`src/rtl/serial_add_ctrl.sv`:
```
// serial_add_ctrl
//   Bit-serial add/subtract sequencer. It drives a 1-bit adder cell (two
//   half-adder stages plus a carry flip-flop) over two WIDTH-bit operands,
//   LSB first, one bit per clock. The result, the carry out and the signed
//   overflow are presented with a one-cycle done pulse.
//
// Handshake: start is a request. It is accepted on any clk edge where the
//   block is in IDLE or DONE and start=1; a, b and sub are captured on that
//   same edge. While busy=1 (RUN), start, a, b and sub are ignored. done is
//   high for exactly one cycle when sum/carry/overflow have just been
//   updated. There is no backpressure: the result registers simply hold
//   until the next completion.
//
// Ports:
//   clk       rising-edge clock
//   reset     synchronous, active-high reset
//   start     request (sampled in IDLE or DONE)
//   sub       0 = a+b, 1 = a-b (sampled with start)
//   a, b      WIDTH-bit operands (sampled with start)
//   busy      high while in RUN
//   done      one-cycle pulse when the result is valid
//   sum       WIDTH-bit result, held until the next completion
//   carry     carry out of the MSB (for sub, 1 = no borrow)
//   overflow  two's-complement overflow of the last operation
//   state_dbg current FSM state (0 = IDLE, 1 = RUN, 2 = DONE)
module serial_add_ctrl #(
  parameter int WIDTH = 8
) (
  input  logic             clk,
  input  logic             reset,
  input  logic             start,
  input  logic             sub,
  input  logic [WIDTH-1:0] a,
  input  logic [WIDTH-1:0] b,
  output logic             busy,
  output logic             done,
  output logic [WIDTH-1:0] sum,
  output logic             carry,
  output logic             overflow,
  output logic [1:0]       state_dbg
);

  localparam int CW = (WIDTH > 1) ? $clog2(WIDTH) : 1;
  localparam logic [CW-1:0] LAST_CNT = CW'(WIDTH - 1);
  localparam logic [CW-1:0] PRE_CNT  = CW'(WIDTH - 2);
  localparam logic [CW-1:0] CNT_ONE  = CW'(1);

  typedef enum logic [1:0] {
    IDLE = 2'd0,
    RUN  = 2'd1,
    DONE = 2'd2
  } state_t;

  state_t state, state_next;

  // sa doubles as the result register: each bit cycle consumes sa[0] and
  // inserts the new sum bit at the MSB, so after WIDTH shifts it holds the
  // complete result in the right bit positions.
  logic [WIDTH-1:0] sa;
  logic [WIDTH-1:0] sb;
  logic             cff;
  logic             cprev;
  logic [CW-1:0]    cnt;

  // Adder cell and control strobes
  logic h, g, s, co;
  logic load, last;

  always_comb begin
    state_next = state;
    load       = 1'b0;
    last       = 1'b0;
    // Stage 1 half adder on the operand bits, stage 2 with the carry FF.
    h  = sa[0] ^ sb[0];
    g  = sa[0] & sb[0];
    s  = h ^ cff;
    co = g | (h & cff);
    case (state)
      IDLE: begin
        if (start) begin
          load       = 1'b1;
          state_next = RUN;
        end
      end
      RUN: begin
        if (cnt == LAST_CNT) begin
          last       = 1'b1;
          state_next = DONE;
        end
      end
      DONE: begin
        if (start) begin
          load       = 1'b1;
          state_next = RUN;
        end else begin
          state_next = IDLE;
        end
      end
      default: state_next = IDLE;
    endcase
  end

  always_ff @(posedge clk) begin
    if (reset) begin
      state <= IDLE;
    end else begin
      state <= state_next;
    end
  end

  always_ff @(posedge clk) begin
    if (reset) begin
      sa       <= '0;
      sb       <= '0;
      cff      <= 1'b0;
      cprev    <= 1'b0;
      cnt      <= '0;
      sum      <= '0;
      carry    <= 1'b0;
      overflow <= 1'b0;
    end else if (load) begin
      sa  <= a;
      // Subtraction is a + ~b + 1: invert b and preload the carry with 1.
      sb  <= sub ? ~b : b;
      cff <= sub;
      cnt <= '0;
    end else if (state == RUN) begin
      sa  <= {s, sa[WIDTH-1:1]};
      sb  <= {1'b0, sb[WIDTH-1:1]};
      cff <= co;
      // Carry into the MSB, needed for the overflow rule on the last bit.
      if (cnt == PRE_CNT) begin
        cprev <= co;
      end
      if (last) begin
        sum      <= {s, sa[WIDTH-1:1]};
        carry    <= co;
        overflow <= co ^ cprev;
      end else begin
        // Hold the counter on the last bit so it never wraps.
        cnt <= cnt + CNT_ONE;
      end
    end
  end

  assign busy      = (state == RUN);
  assign done      = (state == DONE);
  assign state_dbg = state;

endmodule

```
`config.mk`:
```
export PLATFORM = ihp-sg13g2
export DESIGN_NAME = serial_add_ctrl
export DESIGN_NICKNAME = d
export VERILOG_FILES = /design/src/rtl/serial_add_ctrl.sv
export SDC_FILE = /design/constraint.sdc
export NUM_CORES = 1
export LEC_CHECK = 0
export BUFFER_PORTS_ARGS = -buffer_cell sg13g2_buf_2
export CAP_MARGIN = 20
export CORE_UTILIZATION = 39
export DETAILED_ROUTE_END_ITERATION = 10
export PLACE_DENSITY = 0.65
export SLEW_MARGIN = 20
export SYNTH_ARGS = -nofsm -noshare
export SYNTH_HDL_FRONTEND = slang
export SYNTH_SLANG_ARGS = --single-unit
export TNS_END_PERCENT = 5
```
`constraint.sdc`:
```
create_clock -name clk -period 1.35 [get_ports clk]
set_clock_uncertainty 0.15 [all_clocks]
set_input_delay 0.0675 -clock clk [delete_from_list [all_inputs] [get_ports clk]]
set_output_delay 0.0675 -clock clk [all_outputs]
set_load 0.02 [all_outputs]
```
==> results of run 1 <==
[cell usage in the layout, fill, tap and decap left out]
master	instances
a21oi_1	24
a21oi_2	1
a221oi_1	1
a22oi_1	11
and2_1	1
buf_1	12
buf_2	35
buf_4	10
dfrbpq_1	33
dlygate4sd3_1	17
inv_1	11
inv_4	1
mux2_1	4
mux2_2	1
nand2_1	29
nand2_2	1
nand2b_1	1
nand2b_2	1
nand3_1	2
nand4_1	2
nor2_1	14
nor2_2	1
nor2b_1	1
nor2b_2	1
nor3_1	5
nor3_2	3
o21ai_1	6
tiehi	33
xnor2_1	4
xor2_1	7
[worst paths after layout]
kind | start | to | slack, ns | depth (start not counted)
hold reg to reg | sb[1]$_SDFFE_PP0P_ | sb[1]$_SDFFE_PP0P_ | 0.15 | 2
setup reg to reg | state_dbg[0]$_SDFFE_PP0P_ | sum[5]$_SDFFE_PP0P_ | 0.15 | 6
hold / removal | sub | sb[1]$_SDFFE_PP0P_ | 0.02 | 4
setup / recovery | state_dbg[0]$_SDFFE_PP0P_ | sum[5]$_SDFFE_PP0P_ | 0.15 | 6
[flip-flops by register name, summed over array words and instances, names as in the netlist]
register and flops:
sa 8, cnt 3, state_dbg 2, sum 8
cprev 1, overflow 1, cff 1, sb 8
carry 1
[critical path, cell delays in order (launching register included)]
cell	delay, ns
dfrbpq_1	0.24
nand2b_2	0.14
inv_4	0.07
nand4_1	0.22
buf_4	0.16
nand2_1	0.04
a21oi_1	0.07
[layer usage]
| metal | GRT usage | part of all wire | vias up |
|---|---|---|---|
| Metal5 | 0 | 0 | - |
| Metal4 | 0 | 0.025 | 0 |
| Metal3 | 0.0862 | 0.43 | 20 |
| Metal2 | 0.140 | 0.54 | 591 |
| Metal1 | - | - | 771 |
[through the flow]
step	hold slack [ns]	std cells	cell area, um^2	power [mW]
after floorplan	0.0405	203	3230	1.54
after global placement	0.0969	240	3500	1.58
after detailed placement	0.0939	240	3500	1.58
after CTS	0.00813	273	3950	2.12
after global routing	0.0194	273	3950	2.19
final	0.0171	273	3950	2.10
[cell families after synthesis]
group | Yosys count
muxes | 5
buffers and inverters | 16
DFF | 33
other | 1
xor gates and xnor gates | 11
AOI/OAI and AO/OA | 43
and+or+nand+nor | 62
[what timing repair did]
| item | 4_1_cts | 5_1_grt |
|---|---|---|
| hold buffers | 17 | 0 |
| gates resized for setup | 0 | 0 |
| setup endpoints to repair | 0 | 0 |
| hold endpoints to repair | 22 | 0 |
[final cells by class]
| class | count | area (um^2) |
|---|---|---|
| fillers | 417 | 3310 |
| inverters | 5 | 32.7 |
| flip-flops and latches | 33 | 1620 |
| repair buffers | 65 | 697 |
| clock inverters | 7 | 38.1 |
| clock buffers | 9 | 131 |
| tie cells | 33 | 240 |
| multi-input cells | 121 | 1200 |
[power by group through the flow]
| stage | Combinational (mW) | Clock (mW) | Sequential [mW] |
|---|---|---|---|
| 2_1_floorplan | 0.126 | 0 | 1.41 |
| 3_3_place_gp | 0.169 | 0 | 1.42 |
| 3_5_place_dp | 0.169 | 0 | 1.42 |
| 4_1_cts | 0.200 | 0.520 | 1.40 |
| 5_1_grt | 0.224 | 0.567 | 1.40 |
| 6_report | 0.200 | 0.497 | 1.40 |
==> results.md, run 1 <==
- Total grt overflow: 0
- Power Density: approximately 530 nW/um^2
- Tap cell count: 0
- Synth top area cells: dfrbpq_1 54%, a21oi_1 7.3%, nand2_1 7.0%
- DR DRC count: 0
- Worst slack at placement: 0.152 ns
- Largest net degree at the start of global routing: 9
- Crit share post-route: 0.890
- Commonest cells in the synthesized netlist: 33 x dfrbpq_1, 29 x nand2_1, 24 x a21oi_1, 14 x nor2_1, 11 x a22oi_1
- Pins over their fanout limit: 0
- P_sw: 0.363 mW
- Max_cap viols: 0
- Synthesized area: 3000 um^2
- Int Power: between 1.5 and 2 mW
- Clock Latency Late Sink: 0.22 ns
- CP Max Fanout: 8
- Antenna Violating Nets Remaining: 0
- Post-Synthesis Cells: 171
- Critical path capture point type: flop
- Worst Path Arrival: between 1 and 1.5 ns
- Flop and latch count out of synthesis: 33
- Final core occ: 0.544
- Clock power share: 0.237
- Reg power frac: 0.668
- Comb power frac: 0.095
- VDD IR max: 4.09 mV
- Share of post-route cells with drive strength above 1: 0.201
- Post-synthesis simple-gate area fraction: 0.174
- Routed len/inst: 20.3 um
- Worst EP required: 1.30 ns
- CTS Sinks: 33
- Share of the synthesized area in the top cell type: 0.540
- CTS max path bufs: 2
- Avg Cell Area, Syn: 17.5 um^2
- Routability Congestion: between 0.4 and 0.5
- RSZ-0062 raised after global routing: no
- Mux cell area share after synthesis: 0.0309
- Final setup TNS: 0 ns
- Setup Buffers After CTS: 0
- Leading area contributor after synthesis: dfrbpq_1
- Die width: 123 um
- Vias per cell: around 5
- Initial Util: 0.412
- First-pass GRT wire length: 9010 um
- Worst min path class: input pin to flop
- WL Metal2: 3000 um
- Worst Tran Pin Value: 0.258 ns
- # IOs: 34
- XOR/XNOR Fraction of Synth Area: 0.0533
- Vias in the first global route: 1447
- Netlist cell types: 29
- Primary FF master, synth: dfrbpq_1
- CP startpoint kind: flop
- Yosys warning total: 1
- CTS buffer count: 9
- Slack of the critical path: approximately 0.15 ns
- # H-tree levels: 3
- Clk slew on worst S/H paths: 0.04 ns
- Most numerous cell in the Yosys netlist: dfrbpq_1
- IO buf count: 33
- Row count: 22
- Main combinational cell family by area after synthesis: simple AND/OR/NAND/NOR gates
- Die ar.: 15000 um^2
- Post-synthesis compound-gate area fraction: 0.140
- Final Max Slew Viols: 0
- Fin nets: 288
- Setup CP Type: flop to flop
- Antenna Cells: 0
- Seq/Total Area, Yosys: 0.540
- Clk root buf: buf_4
- DR pass1 iterations: 4
- Sw frac: 0.173
- Number of setup violations in the final report: 0
- Drt total wl: 5540 um
- DRT iter0 DRCs: 82
- Routed wl Metal4: 141 um
- DP HPWL: 4100 um
- Leakage power total: 226 nW
- CTS tree: done
- Status: complete, no violations
- Max Clk Rate: approximately 830 MHz
- GRT Overall Usage: 0.0548
- Fin crit period: ~1.2 ns
- Area grow syn2layout: 31.9%
- Rel. slew slack: 0.897
- Die H: 123 um
- Antenna violations before repair: 0
- Final hold vios: 0
- Core ar.: 7260 um^2
- WL Metal3: roughly 2400 um
- Via count: 1382
Power figures use the tool's default switching activity.
==> run 2, diff against run 1 <==
--- a/config.mk
+++ b/config.mk
@@ -9,2 +9,3 @@
 export CAP_MARGIN = 20
+export CORE_MARGIN = 22
 export CORE_UTILIZATION = 39
==> constraint.sdc (replaced) <==
create_clock -name clk -period 1.35 [get_ports clk]
set_clock_uncertainty 0.15 [all_clocks]
set_input_delay 0.27 -clock clk [delete_from_list [all_inputs] [get_ports clk]]
set_output_delay 0.27 -clock clk [all_outputs]
set_load 0.02 [all_outputs]
==> results.md, run 2 (synthesis gave the netlist of run 1 again) <==
- Status: complete, no violations
- Antenna Violating Nets Remaining: 0
- Worst Tran Pin Value: 0.238 ns
- Setup Buffers After CTS: 0
- Clk root buf: buf_4
- Pins over their fanout limit: 0
- VDD IR max: about 5.6 mV
- Drt total wl: 5720 um
- DRT iter0 DRCs: 77
- Buf+Inv Stages, Crit Path: 2
- Via count: 1328
- Antenna violations before repair: 0
- Worst Path Arrival: 1.11 ns
- Grt peak-use layer: Metal2
- Max Clk Rate: 861 MHz
- RSZ-0062 raised after global routing: no
- DP HPWL: 4470 um
- Critical path's slowest cell: dfrbpq_1
- Final Max Slew Viols: 0
- Crit-path leading delay family: simple AND/OR/NAND/NOR gates
- CTS Sinks: 33
- Largest regs: sa (8), sb (8), sum (8)
- Rel. slew slack: 0.905
- WHS: 0.0892 ns
- First-pass GRT wire length: 9030 um
- Crit path from: state_dbg[0]$_SDFFE_PP0P_
- CTS tree: done
- Commonest non-fill, non-tap cell in the layout: buf_2
- Metal4 Use GR: 0
- Worst EP required: 1.30 ns
- CP cell instances: nand2b_2 -> inv_4 -> nand4_1 -> buf_1 -> nand2_1 -> a21oi_1
- DR pass1 iterations: 4
- GRT Overall Usage: 0.0483
- Core ar.: 7600 um^2
- Die width: around 130 um
- Clk slew on worst S/H paths: approximately 0.040 ns
- DR DRC count: 0
- Row count: 23
- Post-CTS Resized: 0
- Share of post-route cells with drive strength above 1: 0.216
- CTS max path bufs: 2
- CP peak stage delay: 0.24 ns
- Max_cap viols: 0
- Die H: 132 um
- Metal2 Usage GRT: 0.123
- Grt Metal3 use: 0.0761
- Number of setup violations in the final report: 0
- Vias in the first global route: approximately 1400
- Final setup TNS: 0 ns
- CTS buffer count: 9
- Largest net degree at the start of global routing: 9
- Cts hold-fix bufs: 0
- Routed len/inst: 22.1 um
- Reg2reg start: state_dbg[0]$_SDFFE_PP0P_
- Final hold vios: 0
- # H-tree levels: 3
- Vias per cell: 5.13
- Initial Util: 0.394
- Most frequent cells in the layout: 37 x buf_2, 33 x dfrbpq_1, 33 x tiehi, 29 x nand2_1, 24 x a21oi_1
- Power Density: 565 nW/um^2
- # IOs: 34
- Crit share post-route: 0.860
- Area grow syn2layout: 23.2%
- Tap cell count: 0
- CP Max Fanout: 6
- Fin nets: roughly 270
- Clock Latency Late Sink: ~0.23 ns
- Beginning of the worst hold path: a[3]
- Critical path capture point type: flop
- Setup CP Type: flop to flop
- Worst min path class: input pin to flop
- IO buf count: 33
- Die ar.: 17300 um^2
- CP startpoint kind: flop
- Fin crit period: between 1 and 1.5 ns
- Leakage power total: roughly 250 nW
- Routability Congestion: around 0.50
- Antenna Cells: 0
- Total grt overflow: 0
[run 2: worst paths after layout]
path	endpoint	slack (ns)	cells past startpoint
hold / removal	sa[3]$_SDFFE_PP0P_	0.09	3
setup reg to reg	sum[3]$_SDFFE_PP0P_	0.19	6
hold reg to reg	sum[5]$_SDFFE_PP0P_	0.15	2
setup / recovery	sum[3]$_SDFFE_PP0P_	0.19	6
[run 2: routing by layer]
metal   wire length [um]  vias up  share of wire
Metal5                 0        -              0
Metal4                29        0         0.0051
Metal3              2560       10           0.45
Metal2              3120      571           0.55
Metal1                 -      747              -
[run 2: cell type report]
type	instances	area, um^2
Inverter	5	32.7
Clock buffer	9	131
Clock inverter	7	38.1
Multi-Input combinational cell	121	1200
Fill cell	485	3900
Timing Repair Buffer	51	437
Tie cell	33	240
Sequential cell	33	1620
[run 2: power breakdown]
part	switching, mW	internal [mW]
registers	0.0235	1.38
clock network	0.252	0.260
logic	0.0997	0.0738
total	0.375	1.71
[run 2: metrics by stage]
stage	worst slack (ns)	util	instance area, um^2	std cells	total power, mW
floorplan	0.260	-	3230	203	1.54
global placement	0.124	0.464	3520	243	1.59
detailed placement	0.132	0.464	3520	243	1.59
CTS	0.174	0.486	3690	259	2.10
global route	0.0823	0.486	3690	259	2.17
finish	0.188	0.486	3690	259	2.09
[run 2: worst reg2reg max path: cells and delay by family, from the launching register on]
kind	cells	stage delay, ns
compound gates	1	0.07
simple gates	3	0.37
flops	1	0.24
buf+inv	2	0.22
==> run 3, diff against run 2 <==
Settings changed: CORE_ASPECT_RATIO from default to 1.1.
==> results.md, run 3 (synthesis gave the netlist of run 1 again) <==
- Highest metal used: Metal4
- Tot Pwr: 2.08 mW
- Reg power frac: 0.675
- Tap cell count: 0
- Slack of the critical path: 0.0826 ns
- Setup slack, reg-to-reg: 0.11 ns
- WL Metal3: 2170 um
- Critical path capture point type: primary output
- Crit share post-route: 0.939
- CTS buffer count: 9
- Initial Util: 0.398
- Max_cap viols: 0
- # H-tree levels: 3
- Worst Reg-to-Reg Cells: 6
- DRT iter0 DRCs: 70
- Pins over their fanout limit: 0
- Area grow syn2layout: 23.4%
- Share of post-route cells with drive strength above 1: 0.221
- Leakage power total: 251 nW
- Row count: 24
- Vias per cell: about 5
- Fin crit period: between 1 and 1.5 ns
- Clk root buf: buf_4
- CTS tree: done
- Power Density: 562 nW/um^2
- Status: complete, no violations
- Setup CP Type: flop to primary output
- Worst flop-to-flop path endpoint: cprev$_SDFFE_PP0P_
- Final setup TNS: 0 ns
- Worst min path class: input pin to flop
- Rel. slew slack: 0.915
- Die width: 128 um
- Total grt overflow: 0
- Final Max Slew Viols: 0
- CTS max path bufs: 2
- Via count: 1301
- DP HPWL: ~4200 um
- Routed len/inst: approximately 21 um
- Commonest non-fill, non-tap cell in the layout: buf_2
- Most frequent cells in the layout: 35 x buf_2, 33 x tiehi, 32 x dfrbpq_1, 29 x nand2_1, 24 x a21oi_1
- WL Metal2: 3100 um
- Antenna Cells: 0
- Antenna Violating Nets Remaining: 0
- Routability Congestion: 0.489
- Crit path from: state_dbg[1]$_SDFFE_PP0P_
- Worst Path Arrival: 0.85 ns
- Clk slew on worst S/H paths: 0.04 ns
- Largest regs: sa (8), sb (8), sum (8)
- DR pass1 iterations: 4
- Routed wl Metal4: ~50 um
- VDD IR max: 3.11 mV
- Fin nets: 273
- Final hold vios: 0
- Worst Setup EP: busy
- CP startpoint kind: flop
- Clock Latency Late Sink: 0.22 ns
- Hold depth: 2
- Core ar.: 7530 um^2
- Comb power frac: 0.084
- Int Power: 1.71 mW
- Worst slack at placement: approximately 0.11 ns
- Number of setup violations in the final report: 0
- CP Max Fanout: 8
- DR DRC count: 0
- Clock power share: 0.242
- First-pass GRT wire length: 8550 um
- CTS Sinks: 33
- RSZ-0062 raised after global routing: no
- Sw frac: 0.175
- Worst Tran Pin Value: 0.212 ns
- Worst EP required: 0.93 ns
- IO buf count: 33
- Final core occ: 0.491
- Die ar.: approximately 17000 um^2
- Antenna violations before repair: 0
- Drt total wl: 5320 um
- Cts hold-fix bufs: 0
- # IOs: 34
- P_sw: between 0.3 and 0.4 mW
- GRT Overall Usage: 0.0466
- Largest net degree at the start of global routing: 9
- Fill cell count: 469
- Reg2reg start: state_dbg[1]$_SDFFE_PP0P_
- Vias in the first global route: 1399
- Max Clk Rate: a little under 800 MHz
- Die H: 136 um
-- run 3: per-stage QoR --
stage                     std cells  hold WS, ns  cell area [um^2]
after floorplan                 203        0.127              3230
after global placement          241        0.138              3520
after detailed placement        241        0.142              3520
after CTS                       257       0.0910              3690
after global routing            258       0.0909              3700
final                           258       0.0936              3700
-- run 3: final cells by class --
type | count | area [um^2] | area share
Sequential cell | 33 | 1620 | 0.438
Multi-Input combinational cell | 121 | 1200 | 0.324
Timing Repair Buffer | 50 | 441 | 0.119
Tie cell | 33 | 240 | 0.0648
Clock buffer | 9 | 131 | 0.0353
Clock inverter | 7 | 38.1 | 0.0103
Inverter | 5 | 32.7 | 0.00884
-- run 3: worst min path at each step --
stage | start | end
after global placement | sum[4]$_SDFFE_PP0P_ | sum[4]$_SDFFE_PP0P_
final | reset | sb[7]$_SDFFE_PP0P_
after detailed placement | sum[0]$_SDFFE_PP0P_ | sum[0]$_SDFFE_PP0P_
after floorplan | sb[6]$_SDFFE_PP0P_ | sb[6]$_SDFFE_PP0P_
after global routing | reset | sb[7]$_SDFFE_PP0P_
after CTS | reset | sb[7]$_SDFFE_PP0P_
-- run 3: power groups by stage --
stage               sequential (mW)  combinational (mW)  clock [mW]
floorplan                      1.41               0.126           0
global placement               1.42               0.170           0
detailed placement             1.42               0.172           0
CTS                            1.40               0.173       0.519
global route                   1.40               0.197       0.561
finish                         1.40               0.174       0.502
-- run 3: per-layer routing --
layer | vias up | track usage
Metal1 | 742 | -
Metal2 | 543 | 0.126
Metal3 | 16 | 0.0679
Metal4 | 0 | 0
Metal5 | - | 0
-- run 3: worst max-delay path, stage by stage (launching register included) --
cell and delay [ns]:
dfrbpq_1 0.19, nand2b_2 0.14, inv_4 0.04, buf_2 0.12
buf_2 0.13
-- run 3: timing repair --
item                       CTS  global route
setup endpoints to repair    1             2
setup buffers                0             1
pin swaps                    0             0
gates resized for setup      1             1
